<file path="src/rtl/onn_phase_loader_if.sv">
// Serial-load side and committed-phase side of the ONN phase loader.
// The master drives the serial stream; the slave (the loader) returns the committed pattern and status.
interface onn_phase_loader_if #(
  parameter int N_OSC   = 15,
  parameter int PHASE_W = 4
);
  localparam int TOTAL = N_OSC * PHASE_W;
  localparam int CNT_W = $clog2(TOTAL + 1);

  logic             i_bit;
  logic             i_load;
  logic [TOTAL-1:0] o_phi_out;
  logic             o_phi_valid;
  logic             o_load_done;
  logic             o_frame_err;
  logic             o_overrun;
  logic             o_busy;
  logic [CNT_W-1:0] o_bit_cnt;

  modport master (
    output i_bit, i_load,
    input  o_phi_out, o_phi_valid, o_load_done, o_frame_err, o_overrun, o_busy, o_bit_cnt
  );

  modport slave (
    input  i_bit, i_load,
    output o_phi_out, o_phi_valid, o_load_done, o_frame_err, o_overrun, o_busy, o_bit_cnt
  );
endinterface

</file>
<file path="src/rtl/onn_phase_loader.sv">
// Serial phase-pattern loader: assembles N_OSC*PHASE_W bits in a shadow register and
// commits them to the oscillator phase bus only when a frame completes cleanly.
module onn_phase_loader #(
  parameter int N_OSC   = 15,
  parameter int PHASE_W = 4
) (
  input  logic               clk,
  input  logic               re_n,
  onn_phase_loader_if.slave  bus
);
  localparam int TOTAL = N_OSC * PHASE_W;
  localparam int CNT_W = $clog2(TOTAL + 1);
  localparam logic [CNT_W-1:0] LAST_CNT  = CNT_W'(TOTAL - 1);
  localparam logic [CNT_W-1:0] FIRST_CNT = CNT_W'(1);

  typedef enum logic [1:0] {
    S_IDLE  = 2'd0,
    S_SHIFT = 2'd1,
    S_FULL  = 2'd2
  } state_t;

  state_t           r_state;
  state_t           w_state_next;

  logic [TOTAL-1:0] r_shadow;
  logic [TOTAL-1:0] r_phi;
  logic             r_phi_valid;
  logic             r_load_done;
  logic             r_frame_err;
  logic             r_overrun;
  logic             r_busy;
  logic [CNT_W-1:0] r_bit_cnt;

  logic [TOTAL-1:0] w_shadow_next;
  logic [TOTAL-1:0] w_phi_next;
  logic             w_phi_valid_next;
  logic             w_load_done_next;
  logic             w_frame_err_next;
  logic             w_overrun_next;
  logic             w_busy_next;
  logic [CNT_W-1:0] w_bit_cnt_next;
  logic [TOTAL-1:0] w_shifted;

  // First received bit travels all the way up to the MSB (oscillator 0's MSB).
  generate
    if (TOTAL == 1) begin : g_single
      assign w_shifted = bus.i_bit;
    end else begin : g_multi
      assign w_shifted = {r_shadow[TOTAL-2:0], bus.i_bit};
    end
  endgenerate

  always_ff @(posedge clk or negedge re_n) begin
    if (!re_n) begin
      r_state <= S_IDLE;
    end else begin
      r_state <= w_state_next;
    end
  end

  always_comb begin
    w_state_next = r_state;
    case (r_state)
      S_IDLE: begin
        if (bus.i_load) begin
          w_state_next = (TOTAL == 1) ? S_FULL : S_SHIFT;
        end
      end
      S_SHIFT: begin
        if (!bus.i_load) begin
          w_state_next = S_IDLE;
        end else if (r_bit_cnt == LAST_CNT) begin
          w_state_next = S_FULL;
        end
      end
      S_FULL: begin
        if (!bus.i_load) begin
          w_state_next = S_IDLE;
        end
      end
      default: w_state_next = S_IDLE;
    endcase
  end

  always_comb begin
    w_shadow_next    = r_shadow;
    w_phi_next       = r_phi;
    w_phi_valid_next = r_phi_valid;
    w_load_done_next = 1'b0;
    w_frame_err_next = 1'b0;
    w_overrun_next   = r_overrun;
    w_bit_cnt_next   = r_bit_cnt;
    case (r_state)
      S_IDLE: begin
        if (bus.i_load) begin
          w_shadow_next  = w_shifted;
          w_bit_cnt_next = FIRST_CNT;
          if (TOTAL == 1) begin
            w_phi_next       = w_shifted;
            w_phi_valid_next = 1'b1;
            w_load_done_next = 1'b1;
            w_overrun_next   = 1'b0;
          end
        end
      end
      S_SHIFT: begin
        if (bus.i_load) begin
          w_shadow_next  = w_shifted;
          w_bit_cnt_next = r_bit_cnt + FIRST_CNT;
          if (r_bit_cnt == LAST_CNT) begin
            w_phi_next       = w_shifted;
            w_phi_valid_next = 1'b1;
            w_load_done_next = 1'b1;
            w_overrun_next   = 1'b0;
          end
        end else begin
          // Short frame: drop the partial shadow so it can never leak into a later commit.
          w_frame_err_next = 1'b1;
          w_bit_cnt_next   = '0;
          w_shadow_next    = '0;
        end
      end
      S_FULL: begin
        if (bus.i_load) begin
          w_overrun_next = 1'b1;
        end else begin
          w_bit_cnt_next = '0;
          w_shadow_next  = '0;
        end
      end
      default: begin
        w_bit_cnt_next = '0;
        w_shadow_next  = '0;
      end
    endcase
    w_busy_next = (w_state_next == S_SHIFT);
  end

  always_ff @(posedge clk or negedge re_n) begin
    if (!re_n) begin
      r_shadow    <= '0;
      r_phi       <= '0;
      r_phi_valid <= 1'b0;
      r_load_done <= 1'b0;
      r_frame_err <= 1'b0;
      r_overrun   <= 1'b0;
      r_busy      <= 1'b0;
      r_bit_cnt   <= '0;
    end else begin
      r_shadow    <= w_shadow_next;
      r_phi       <= w_phi_next;
      r_phi_valid <= w_phi_valid_next;
      r_load_done <= w_load_done_next;
      r_frame_err <= w_frame_err_next;
      r_overrun   <= w_overrun_next;
      r_busy      <= w_busy_next;
      r_bit_cnt   <= w_bit_cnt_next;
    end
  end

  assign bus.o_phi_out   = r_phi;
  assign bus.o_phi_valid = r_phi_valid;
  assign bus.o_load_done = r_load_done;
  assign bus.o_frame_err = r_frame_err;
  assign bus.o_overrun   = r_overrun;
  assign bus.o_busy      = r_busy;
  assign bus.o_bit_cnt   = r_bit_cnt;
endmodule

</file>
<file path="src/flat_wrapper.sv">
// flat-port wrapper written by rule: the top's interface ports become plain ports
module onn_phase_loader_flat 
#(
  parameter int N_OSC   = 15,
  parameter int PHASE_W = 4
)
  (clk, re_n, bus_i_bit, bus_i_load, bus_o_phi_out, bus_o_phi_valid, bus_o_load_done, bus_o_frame_err, bus_o_overrun, bus_o_busy, bus_o_bit_cnt);
  onn_phase_loader_if #(.N_OSC(N_OSC), .PHASE_W(PHASE_W)) bus_i ();
  input  logic clk;
  input  logic re_n;
  input wire logic [$bits(bus_i.i_bit)-1:0] bus_i_bit;
  input wire logic [$bits(bus_i.i_load)-1:0] bus_i_load;
  output wire logic [$bits(bus_i.o_phi_out)-1:0] bus_o_phi_out;
  output wire logic [$bits(bus_i.o_phi_valid)-1:0] bus_o_phi_valid;
  output wire logic [$bits(bus_i.o_load_done)-1:0] bus_o_load_done;
  output wire logic [$bits(bus_i.o_frame_err)-1:0] bus_o_frame_err;
  output wire logic [$bits(bus_i.o_overrun)-1:0] bus_o_overrun;
  output wire logic [$bits(bus_i.o_busy)-1:0] bus_o_busy;
  output wire logic [$bits(bus_i.o_bit_cnt)-1:0] bus_o_bit_cnt;
  assign bus_i.i_bit = bus_i_bit;
  assign bus_i.i_load = bus_i_load;
  assign bus_o_phi_out = bus_i.o_phi_out;
  assign bus_o_phi_valid = bus_i.o_phi_valid;
  assign bus_o_load_done = bus_i.o_load_done;
  assign bus_o_frame_err = bus_i.o_frame_err;
  assign bus_o_overrun = bus_i.o_overrun;
  assign bus_o_busy = bus_i.o_busy;
  assign bus_o_bit_cnt = bus_i.o_bit_cnt;
  onn_phase_loader #(.N_OSC(N_OSC), .PHASE_W(PHASE_W)) u_core (.clk(clk), .re_n(re_n), .bus(bus_i));
endmodule
</file>
<file path="config.mk">
export PLATFORM = asap7
export DESIGN_NAME = onn_phase_loader_flat
export DESIGN_NICKNAME = d
export VERILOG_FILES = /design/src/rtl/onn_phase_loader_if.sv /design/src/rtl/onn_phase_loader.sv /design/src/flat_wrapper.sv
export SDC_FILE = /design/constraint.sdc
export NUM_CORES = 1
export LEC_CHECK = 0
export BUFFER_PORTS_ARGS = -buffer_cell BUFx2_ASAP7_75t_R
export CORE_MARGIN = 1
export CORE_UTILIZATION = 45
export CORNER = BC
export CTS_CLUSTER_DIAMETER = 50
export DETAILED_ROUTE_END_ITERATION = 10
export GPL_TIMING_DRIVEN = 0
export PLACE_DENSITY = 0.73
export SYNTH_ARGS = -nofsm -noshare
export SYNTH_HDL_FRONTEND = slang
export SYNTH_SLANG_ARGS = --single-unit
export TNS_END_PERCENT = 100
</file>
<file path="constraint.sdc">
# times in ps, capacitances in fF
create_clock -name clk -period 430 [get_ports clk]
set_input_delay 43 -clock clk [delete_from_list [all_inputs] [get_ports clk]]
set_output_delay 43 -clock clk [all_outputs]
set_load 5 [all_outputs]
</file>
==> results.cfg, run 1 <==
[synth]
avgSynthCellArea_sq_um = 0.177
synth.cell_area_sq_um = 80.5
synth_top_area_frac = 0.617
synth_top_cell_by_area = DFFASRHQNx1
synth_warnings = 1
yosysSeqAreaShare = 0.617
netlist_instances = 454
yosys_register_bits = 131
netlist-cell-type-count = 23
synth_area_leaders = DFFASRHQNx1 (62%), OAI22x1 (10%), AOI21x1 (8.7%), AND2x2 (6.7%), INVx1 (4.0%)

[global_routing]
grt_pass1_wl_um = 2220
grt_max_degree = 46
grt_usage = 0.0736
grt-ovfl-total = 0
grt_pass1_vias = 4647

[clock_tree]
cts_setup_buffers = 0
clkTransAtPathRegs_ps = 12
cts_hold_buf = 3
htreeDepth = 4
cts_tree = done
cts_resized = 0
cts_sinks = 131
root_buffer = BUFx4
clk_path_buf_depth = 2
clk_latency_ps = 61
cts_buffers = 17

[critical_path]
crit_required_ps = 387
crit_fanout = 6
reg2reg_depth = 7
end_kind = output port
r2r_end = u_core.bus.o_phi_out[22]
startpoint_type = flip-flop
ff2ff_setup_slack_ps = 229
worstReg2RegStart = u_core.r_state[0]
crit_arrival_ps = 159
critical_path_class = flip-flop to output port

[drt]
via_count = 4859
drc_errors = 0
first_iter_violations = 164
viasPerCell = 6.14
drtPass1Iterations = 3
wl_per_cell_um = 1.68
wirelength_um = 1330
final_antenna_net_count = 0

[layout]
antenna_cells = 0
final_nets = 685
layout-drive-gt1-share = 0.300
area_delta_synth_final_pct = 24.9
fin_cells = 792

[sta]
period_needed_ps = 202
relSlewSlack = 0.635
fmax_mhz = 4940
timing.final.ws_setup_ps = 228
tightest_slew_ps = 117
fin_skew_ps = 3.34
setup_viol = 0
setup_tns_ps = 0
slew_viol_final = 0
finalCritPeriodShare = 0.470
hold_violations = 0
rsz0062_at_grt = false

[power_and_ir_drop]
ir_worst_vdd_v = 0.00325
powerDensity_mw_per_mm2 = 8850
leakagePower_nw = 54.2

[placement]
place_inst = 757
preCtsSetupSlack_ps = 230
portBuffers = 73
gp_congestion = 0.533
dpl.hpwl_um = 964

[run_status]
status = finished, final reports clean

[worst_hold_path]
worstHoldPathType = input pin to async pin

[floorplan]
rows = 49
die_x_um = 15.4
die-height_um = 15.4
dieArea_sq_um = 236
coreArea_sq_um = 176
start_util = 0.456
pin_count = 75

[job]
max_cap_viol_count = 0
layout make-up:
type,instances,area [sq um]
inverters,74,3.24
clock inverters,9,0.802
well taps,98,2.86
repair buffers,78,6.20
plain buffers,28,2.87
multi-input cells,220,24.7
tie cells,131,5.73
flip-flops and latches,131,49.7
fillers,835,75.8
clock buffers,23,4.55
synthesized netlist by cell type, drive strengths merged:
library cell  instances
AO22                  1
AND2                 62
INV                  74
AOI21                60
DFFASRHQN           131
NAND2                 7
OR5                   1
OAI21                 1
TIEHI                 1
XOR2                  1
OR4                   3
AO32                  2
OA211                 1
OR2                   3
OAI22                58
AO21                  6
AND3                  4
OR3                   3
NOR2                  4
BUF                  28
OA21                  3
cell families (layout without fill, tap and decap cells):
group           after synthesis  in the layout  synth area share
other cells                   1            131          0.000543
buf+inv                     102            212            0.0759
simple gates                 87             87            0.0954
xor+xnor                      1              1           0.00199
flops                       131            131             0.617
compound gates              132            132             0.210
power by group:
part	internal [mW]	switching, mW
registers	0.327	0.00499
logic	0.0140	0.0434
clock network	0.307	0.194
total	0.649	0.242
state kept, by name, indices dropped and copies added (netlist names):
signal,flops
u_core.bus.o_frame_err,1
u_core.r_shadow,59
u_core.bus.o_load_done,1
u_core.bus.o_overrun,1
u_core.bus.o_phi_out,60
u_core.bus.o_bit_cnt,6
u_core.bus.o_phi_valid,1
u_core.r_state,2
layer usage:
metal	up-vias	part of all wire	wire length, um	global-route usage
M1	1805	-	-	-
M5	0	0.033	44	0.0246
M4	55	0.087	116	0.0266
M3	253	0.51	682	0.145
M2	2746	0.37	486	0.166
M6	0	0	0	0
M7	-	0	0	0
how the worst max path moves through the flow:
stage	from	end	slack, ps	depth (start not counted)
after floorplan	u_core.r_state[0]	u_core.bus.o_phi_out[1]	245	7
after global placement	re_n	u_core.bus.o_phi_out[33]	226	1
after detailed placement	bus_i_load	u_core.bus.o_phi_out[23]	230	7
after CTS	u_core.bus.o_bit_cnt[0]	bus_o_bit_cnt[0]	227	2
after global routing	u_core.bus.o_bit_cnt[0]	bus_o_bit_cnt[0]	220	2
final	u_core.bus.o_bit_cnt[0]	bus_o_bit_cnt[0]	228	2
through the flow:
stage                      util  hold slack (ps)  power, mW  cell area [sq um]
after floorplan               -             26.1      0.378               86.2
after global placement    0.535             37.3      0.394               94.4
after detailed placement  0.539             37.7      0.396               95.1
after CTS                 0.570             6.73      0.896                101
after global routing      0.570             5.08      0.915                101
final                     0.570             5.10      0.891                101
cells in the final DEF (no fill, tap or decap), types with 6 or more instances in the layout:
| cell type | count |
|---|---|
| DFFASRHQNx1 | 131 |
| TIEHIx1 | 131 |
| BUFx2 | 91 |
| INVx1 | 74 |
| AND2x2 | 62 |
| AOI21x1 | 60 |
| OAI22x1 | 58 |
| BUFx10 | 16 |
| BUFx6f | 11 |
| NAND2x1 | 7 |
| AO21x1 | 6 |
critical path: stages, from the launching register on:
cell and delay (ps):
DFFASRHQNx1 54, INVx1 20, BUFx2 23
No activity file was read; power rests on OpenSTA's default activity.
==> run 2, diff against run 1 <==
--- a/config.mk
+++ b/config.mk
@@ -5,6 +5,7 @@
 export SDC_FILE = /design/constraint.sdc
 export NUM_CORES = 1
 export LEC_CHECK = 0
+export ABC_AREA = 1
 export BUFFER_PORTS_ARGS = -buffer_cell BUFx2_ASAP7_75t_R
 export CORE_MARGIN = 1
 export CORE_UTILIZATION = 45
@@ -12,7 +13,7 @@
 export CTS_CLUSTER_DIAMETER = 50
 export DETAILED_ROUTE_END_ITERATION = 10
 export GPL_TIMING_DRIVEN = 0
-export PLACE_DENSITY = 0.73
+export PLACE_DENSITY = 0.75
 export SYNTH_ARGS = -nofsm -noshare
 export SYNTH_HDL_FRONTEND = slang
 export SYNTH_SLANG_ARGS = --single-unit
==> constraint.sdc (replaced) <==
# times in ps, capacitances in fF
create_clock -name clk -period 180 [get_ports clk]
set_input_delay 18 -clock clk [delete_from_list [all_inputs] [get_ports clk]]
set_output_delay 18 -clock clk [all_outputs]
set_load 5 [all_outputs]
==> run 2 against run 1 <==
Compared with the run above:
- sequential cell count unchanged
- critical path depth grew 5
- worst hold slack improved by 4.9 ps
- register-to-register slack worse by 230 ps
- critical path type is now flip-flop to flip-flop
==> results.cfg, run 2 <==
[run_status]
status = finished, final reports clean

[clock_tree]
clk_path_buf_depth = 2
clkTransAtPathRegs_ps = 11
cts_sinks = 131
clk_latency_ps = 61
cts_tree = done
htreeDepth = 4
cts_buffers = 17
root_buffer = BUFx4

[sta]
setup_tns_ps = 0
slew_viol_final = 0
finalCritPeriodShare = 0.996
period_needed_ps = 179
tightest_slew_ps = 92.6
hold_violations = 0
relSlewSlack = 0.711
rsz0062_at_grt = true
setup_viol = 0
fmax_mhz = 5580
fin_skew_ps = 3.56

[synth]
synth_warnings = 1
ys_async_sr_fraction = 1.00
yosys_register_bits = 131
synth_top_cell_by_area = DFFASRHQNx1
avgSynthCellArea_sq_um = 0.168
ys_top_cells_by_count = INVx1 (132), DFFASRHQNx1 (131), OAI21x1 (64)
synth_top_area_frac = 0.505
synth_area_leaders = DFFASRHQNx1 (51%), NAND3x1 (10%), NAND2x2 (9.3%), AO22x1 (8.1%), OAI21x1 (7.6%)
synth_ff_type = DFFASRHQNx1
synthMostInstantiatedCell = INVx1
netlist_instances = 586
synth.cell_area_sq_um = 98.2
yosysSeqAreaShare = 0.505
netlist-cell-type-count = 25

[critical_path]
crit_arrival_ps = 225
cp_slowest_cell = DFFASRHQNx1
crit_required_ps = 226
end_kind = flip-flop
crit_buf_inv = 3
critical_path_class = flip-flop to flip-flop
startpoint_type = flip-flop
crit_fanout = 10
slowest_delay_ps = 53
reg2reg_depth = 7
crit_chain = INVx2 -> NAND2x2 -> NOR2x2 -> INVx8 -> BUFx12f -> OAI21x1 -> NAND2x2
critPathMostFrequentCell = NAND2x2
ff2ff_setup_slack_ps = 0.8
r2r_end = u_core.bus.o_phi_out[17]
cp_top_family = flip-flops
worstReg2RegStart = u_core.bus.o_bit_cnt[5]

[power_and_ir_drop]
ir_worst_vdd_v = 0.00636
leakagePower_nw = 60.7
powerDensity_mw_per_mm2 = 16800

[layout]
stdcell_area_sq_um = 121
layout-drive-gt1-share = 0.296
mostFrequentLayoutCells = DFFASRHQNx1 (131), TIEHIx1 (131), INVx1 (130)
area_delta_synth_final_pct = 23.4
antenna_cells = 0
largest_reg_flops = 60
final_nets = 839

[drt]
via_count = 5809
viasPerCell = 6.08
wl_per_cell_um = 1.66
first_iter_violations = 114
final_antenna_net_count = 0
drc_errors = 0
wirelength_um = 1590
drtPass1Iterations = 3

[floorplan]
die_x_um = 16.8
die-height_um = 16.8
start_util = 0.457
dieArea_sq_um = 281
coreArea_sq_um = 215
pin_count = 75
rows = 54

[global_routing]
grt_max_degree = 61
grt_pass1_wl_um = 2650
grt_pass1_vias = 5420
grt_usage = 0.0730
grt-ovfl-total = 0

[placement]
portBuffers = 74
gp_congestion = 0.536
dpl_cell_area_sq_um = 113
dpl.hpwl_um = 1140

[job]
max_cap_viol_count = 0

[worst_hold_path]
worstHoldPathType = input pin to async pin
-- run 2: cells by family (layout without fill, tap and decap cells) --
family / after synthesis / count (layout) / synth area share
xor+xnor: 2 / 2 / 0.00327
flops: 131 / 131 / 0.505
other cells: 1 / 131 / 0.000445
buf+inv: 175 / 307 / 0.110
simple gates: 144 / 144 / 0.215
compound gates: 133 / 133 / 0.166
-- run 2: worst reg2reg max path: cells and delay by family (launching register included) --
family | cells | stage delay [ps]
buffers and inverters | 3 | 55
AND/OR/NAND/NOR | 3 | 42
AO/OA/AOI/OAI | 1 | 15
flip-flops | 1 | 53
-- run 2: per-stage QoR --
stage / utilization / instances / hold WS (ps) / power [mW] / worst slack, ps
final: 0.564 / 956 / 9.95 / 2.04 / 0.791
after global routing: 0.564 / 956 / 9.64 / 2.11 / -0.879
after floorplan: - / 716 / 1.10 / 0.780 / 3.00
after detailed placement: 0.526 / 900 / 22.9 / 0.828 / -13.5
after CTS: 0.560 / 952 / 6.41 / 2.05 / 0.0150
after global placement: 0.523 / 898 / 36.8 / 0.821 / -14.2
-- run 2: layout make-up --
type / count / area (sq um)
inverter: 136 / 6.14
fill: 1058 / 93.7
sequential: 131 / 49.7
buffer: 37 / 4.93
tap: 108 / 3.15
clock inverter: 9 / 0.787
clock buffer: 23 / 4.59
timing repair buffer: 102 / 8.34
multi-input combinational: 279 / 37.9
tie: 131 / 5.73
-- run 2: report_power, final --
part	switching, mW	internal, mW	leakage (nW)
logic	0.138	0.0573	42.6
registers	0.00664	0.633	13.2
clock network	0.469	0.739	4.94
-- run 2: metal layers --
layer	routed length, um	up-vias	GRT usage	share of wire
M1	-	2218	-	-
M2	606	3288	0.168	0.38
M3	814	251	0.145	0.51
M4	127	52	0.0235	0.080
M5	38	0	0.0216	0.024
M6	0	0	0	0
M7	0	-	0	0
-- run 2: how the worst max path moves through the flow --
stage / start / end / cells past startpoint
floorplan: u_core.bus.o_bit_cnt[0] / u_core.bus.o_phi_out[0] / 7
global placement: u_core.bus.o_bit_cnt[0] / u_core.bus.o_phi_out[16] / 7
detailed placement: u_core.bus.o_bit_cnt[0] / u_core.bus.o_phi_out[9] / 7
CTS: u_core.r_state[1] / u_core.bus.o_phi_out[12] / 7
global route: u_core.bus.o_bit_cnt[0] / bus_o_bit_cnt[0] / 3
finish: u_core.bus.o_bit_cnt[5] / u_core.bus.o_phi_out[17] / 7
-- run 2: repair_timing --
action	in CTS	in global routing
setup endpoints to repair	62	66
hold buffers	10	0
resized for setup	6	16
gates cloned	0	0
endpoints found under the hold margin	78	0
setup buffers	10	6
pin swaps	1	1
==> run 3, diff against run 2 <==
--- a/config.mk
+++ b/config.mk
@@ -13,7 +13,7 @@
 export CTS_CLUSTER_DIAMETER = 50
 export DETAILED_ROUTE_END_ITERATION = 10
 export GPL_TIMING_DRIVEN = 0
-export PLACE_DENSITY = 0.75
+export PLACE_DENSITY = 0.72
 export SYNTH_ARGS = -nofsm -noshare
 export SYNTH_HDL_FRONTEND = slang
 export SYNTH_SLANG_ARGS = --single-unit
==> constraint.sdc (replaced) <==
# times in ps, capacitances in fF
create_clock -name clk -period 167 [get_ports clk]
set_input_delay 16.7 -clock clk [delete_from_list [all_inputs] [get_ports clk]]
set_output_delay 16.7 -clock clk [all_outputs]
set_load 5 [all_outputs]
==> run 3 against run 2 <==
Compared with the run above:
- critical endpoint is now u_core.bus.o_phi_out[28]
- the flow now finishes with violations (setup timing)
- maximum frequency up 3.7%
- clock-buffer cell count grew 3
- largest cell class unchanged
- design area is 2.1% higher
==> results.cfg, run 3 (synthesis results as in run 2) <==
[layout]
largest_reg_flops = 60
finish.utilization = 0.576
layout-drive-gt1-share = 0.307
area_delta_synth_final_pct = 26.1
final_nets = 851
regArea_sq_um = 49.7
fill_cells = 1067
mostFrequentLayoutCells = DFFASRHQNx1 (131), TIEHIx1 (131), INVx1 (129)
antenna_cells = 0
fin_cells = 967
multiInputGateArea_sq_um = 38.1

[global_routing]
grt_usage = 0.0724
grt_max_degree = 61
grt-ovfl-total = 0
grt_pass1_wl_um = 2630
grt_pass1_vias = 5402

[power_and_ir_drop]
powerDensity_mw_per_mm2 = 18300
ir_worst_vdd_v = 0.00865
leakagePower_nw = 64.5

[critical_path]
cp_slowest_cell = DFFASRHQNx1
crit_chain = NOR2x2 -> NAND2x2 -> NOR2x2 -> BUFx6f -> BUFx12f -> NAND3x1 -> NAND2x2
crit_required_ps = 213
startpoint_type = flip-flop
end_kind = flip-flop
cp-startpoint = u_core.bus.o_bit_cnt[3]
cp_top_family = simple AND/OR/NAND/NOR gates
worstReg2RegStart = u_core.bus.o_bit_cnt[3]
crit_arrival_ps = 219
slowest_delay_ps = 51
critical_path_class = flip-flop to flip-flop
crit_fanout = 10
crit_buf_inv = 2

[clock_tree]
clk_path_buf_depth = 2
root_buffer = BUFx4
cts_sinks = 131
htreeDepth = 4
clk_latency_ps = 62
clkTransAtPathRegs_ps = 11
cts_tree = done
cts_buffers = 17

[floorplan]
coreArea_sq_um = 215
die-height_um = 16.8
dieArea_sq_um = 281
start_util = 0.457
die_x_um = 16.8
rows = 54
pin_count = 75

[drt]
first_iter_violations = 81
viasPerCell = 6.10
wl_per_cell_um = 1.67
via_count = 5902
drtPass1Iterations = 3
final_antenna_net_count = 0
drc_errors = 0
wirelength_um = 1620

[sta]
fmax_mhz = 5790
setup_viol = 62
period_needed_ps = 173
finalCritPeriodShare = 1.03
hold_violations = 0
relSlewSlack = 0.660
timing.final.ws_setup_ps = -5.82
setup_tns_ps = -211
rsz0062_at_grt = true
slew_viol_final = 0
tightest_slew_ps = 109
fin_skew_ps = 4.70

[placement]
portBuffers = 74
place_inst = 900
dpl.hpwl_um = 1150
gp_congestion = 0.539

[run_status]
violations = setup timing
status = finished, violations left

[job]
max_cap_viol_count = 0

[worst_hold_path]
hold_start = bus_i_bit
worstHoldPathType = input pin to flip-flop
-- run 3: worst paths after layout --
check | slack [ps] | depth (start not counted) | end
min reg2reg | 38 | 1 | u_core.bus.o_phi_valid
min in group asynchronous | 9 | 5 | u_core.bus.o_phi_out[24]
max reg2reg | -6 | 7 | u_core.bus.o_phi_out[28]
min | 6 | 5 | u_core.r_shadow[0]
max in group asynchronous | 82 | 7 | u_core.r_state[0]
max | -6 | 7 | u_core.bus.o_phi_out[28]
-- run 3: repair_timing --
action | CTS | global route
pin swaps | 2 | 3
resized for setup | 40 | 25
setup endpoints to repair | 105 | 67
hold endpoints to repair | 78 | 0
setup buffers | 14 | 9
cloned | 0 | 3
hold buffers | 11 | 0
-- run 3: per-layer routing --
metal | wire length, um | vias to the layer above | part of all wire | global-route usage
M7 | 0 | - | 0 | 0
M5 | 36 | 0 | 0.022 | 0.0193
M1 | - | 2240 | - | -
M6 | 0 | 0 | 0 | 0
M2 | 630 | 3350 | 0.39 | 0.165
M3 | 827 | 258 | 0.51 | 0.147
M4 | 123 | 54 | 0.076 | 0.0245
-- run 3: stage by stage --
step	setup WS [ps]	hold WS, ps	area (sq um)	power (mW)
2_1_floorplan	-8.74	-0.203	104	0.841
3_3_place_gp	-26.6	35.4	112	0.885
3_5_place_dp	-25.3	21.0	113	0.892
4_1_cts	-6.36	2.67	122	2.27
5_1_grt	-10.8	4.27	124	2.33
6_report	-5.82	6.22	124	2.26
-- run 3: layout make-up --
type,count,area share
flip-flops and latches,131,0.401
well taps,108,0.0254
plain buffers,38,0.0454
multi-input cells,279,0.307
clock buffers,26,0.0418
repair buffers,113,0.0792
tie cells,131,0.0463
clock inverters,5,0.00330
inverters,136,0.0503
-- run 3: worst min-delay path, cell delays in order --
cell and delay (ps):
BUFx2 10, BUFx2 12, BUFx2 12, BUFx2 14
AO22x1 16
-- run 3: report_power, final --
group	internal, mW	switching [mW]
Clock	0.874	0.473
Combinational	0.0727	0.153
Sequential	0.682	0.00703
Total	1.63	0.633
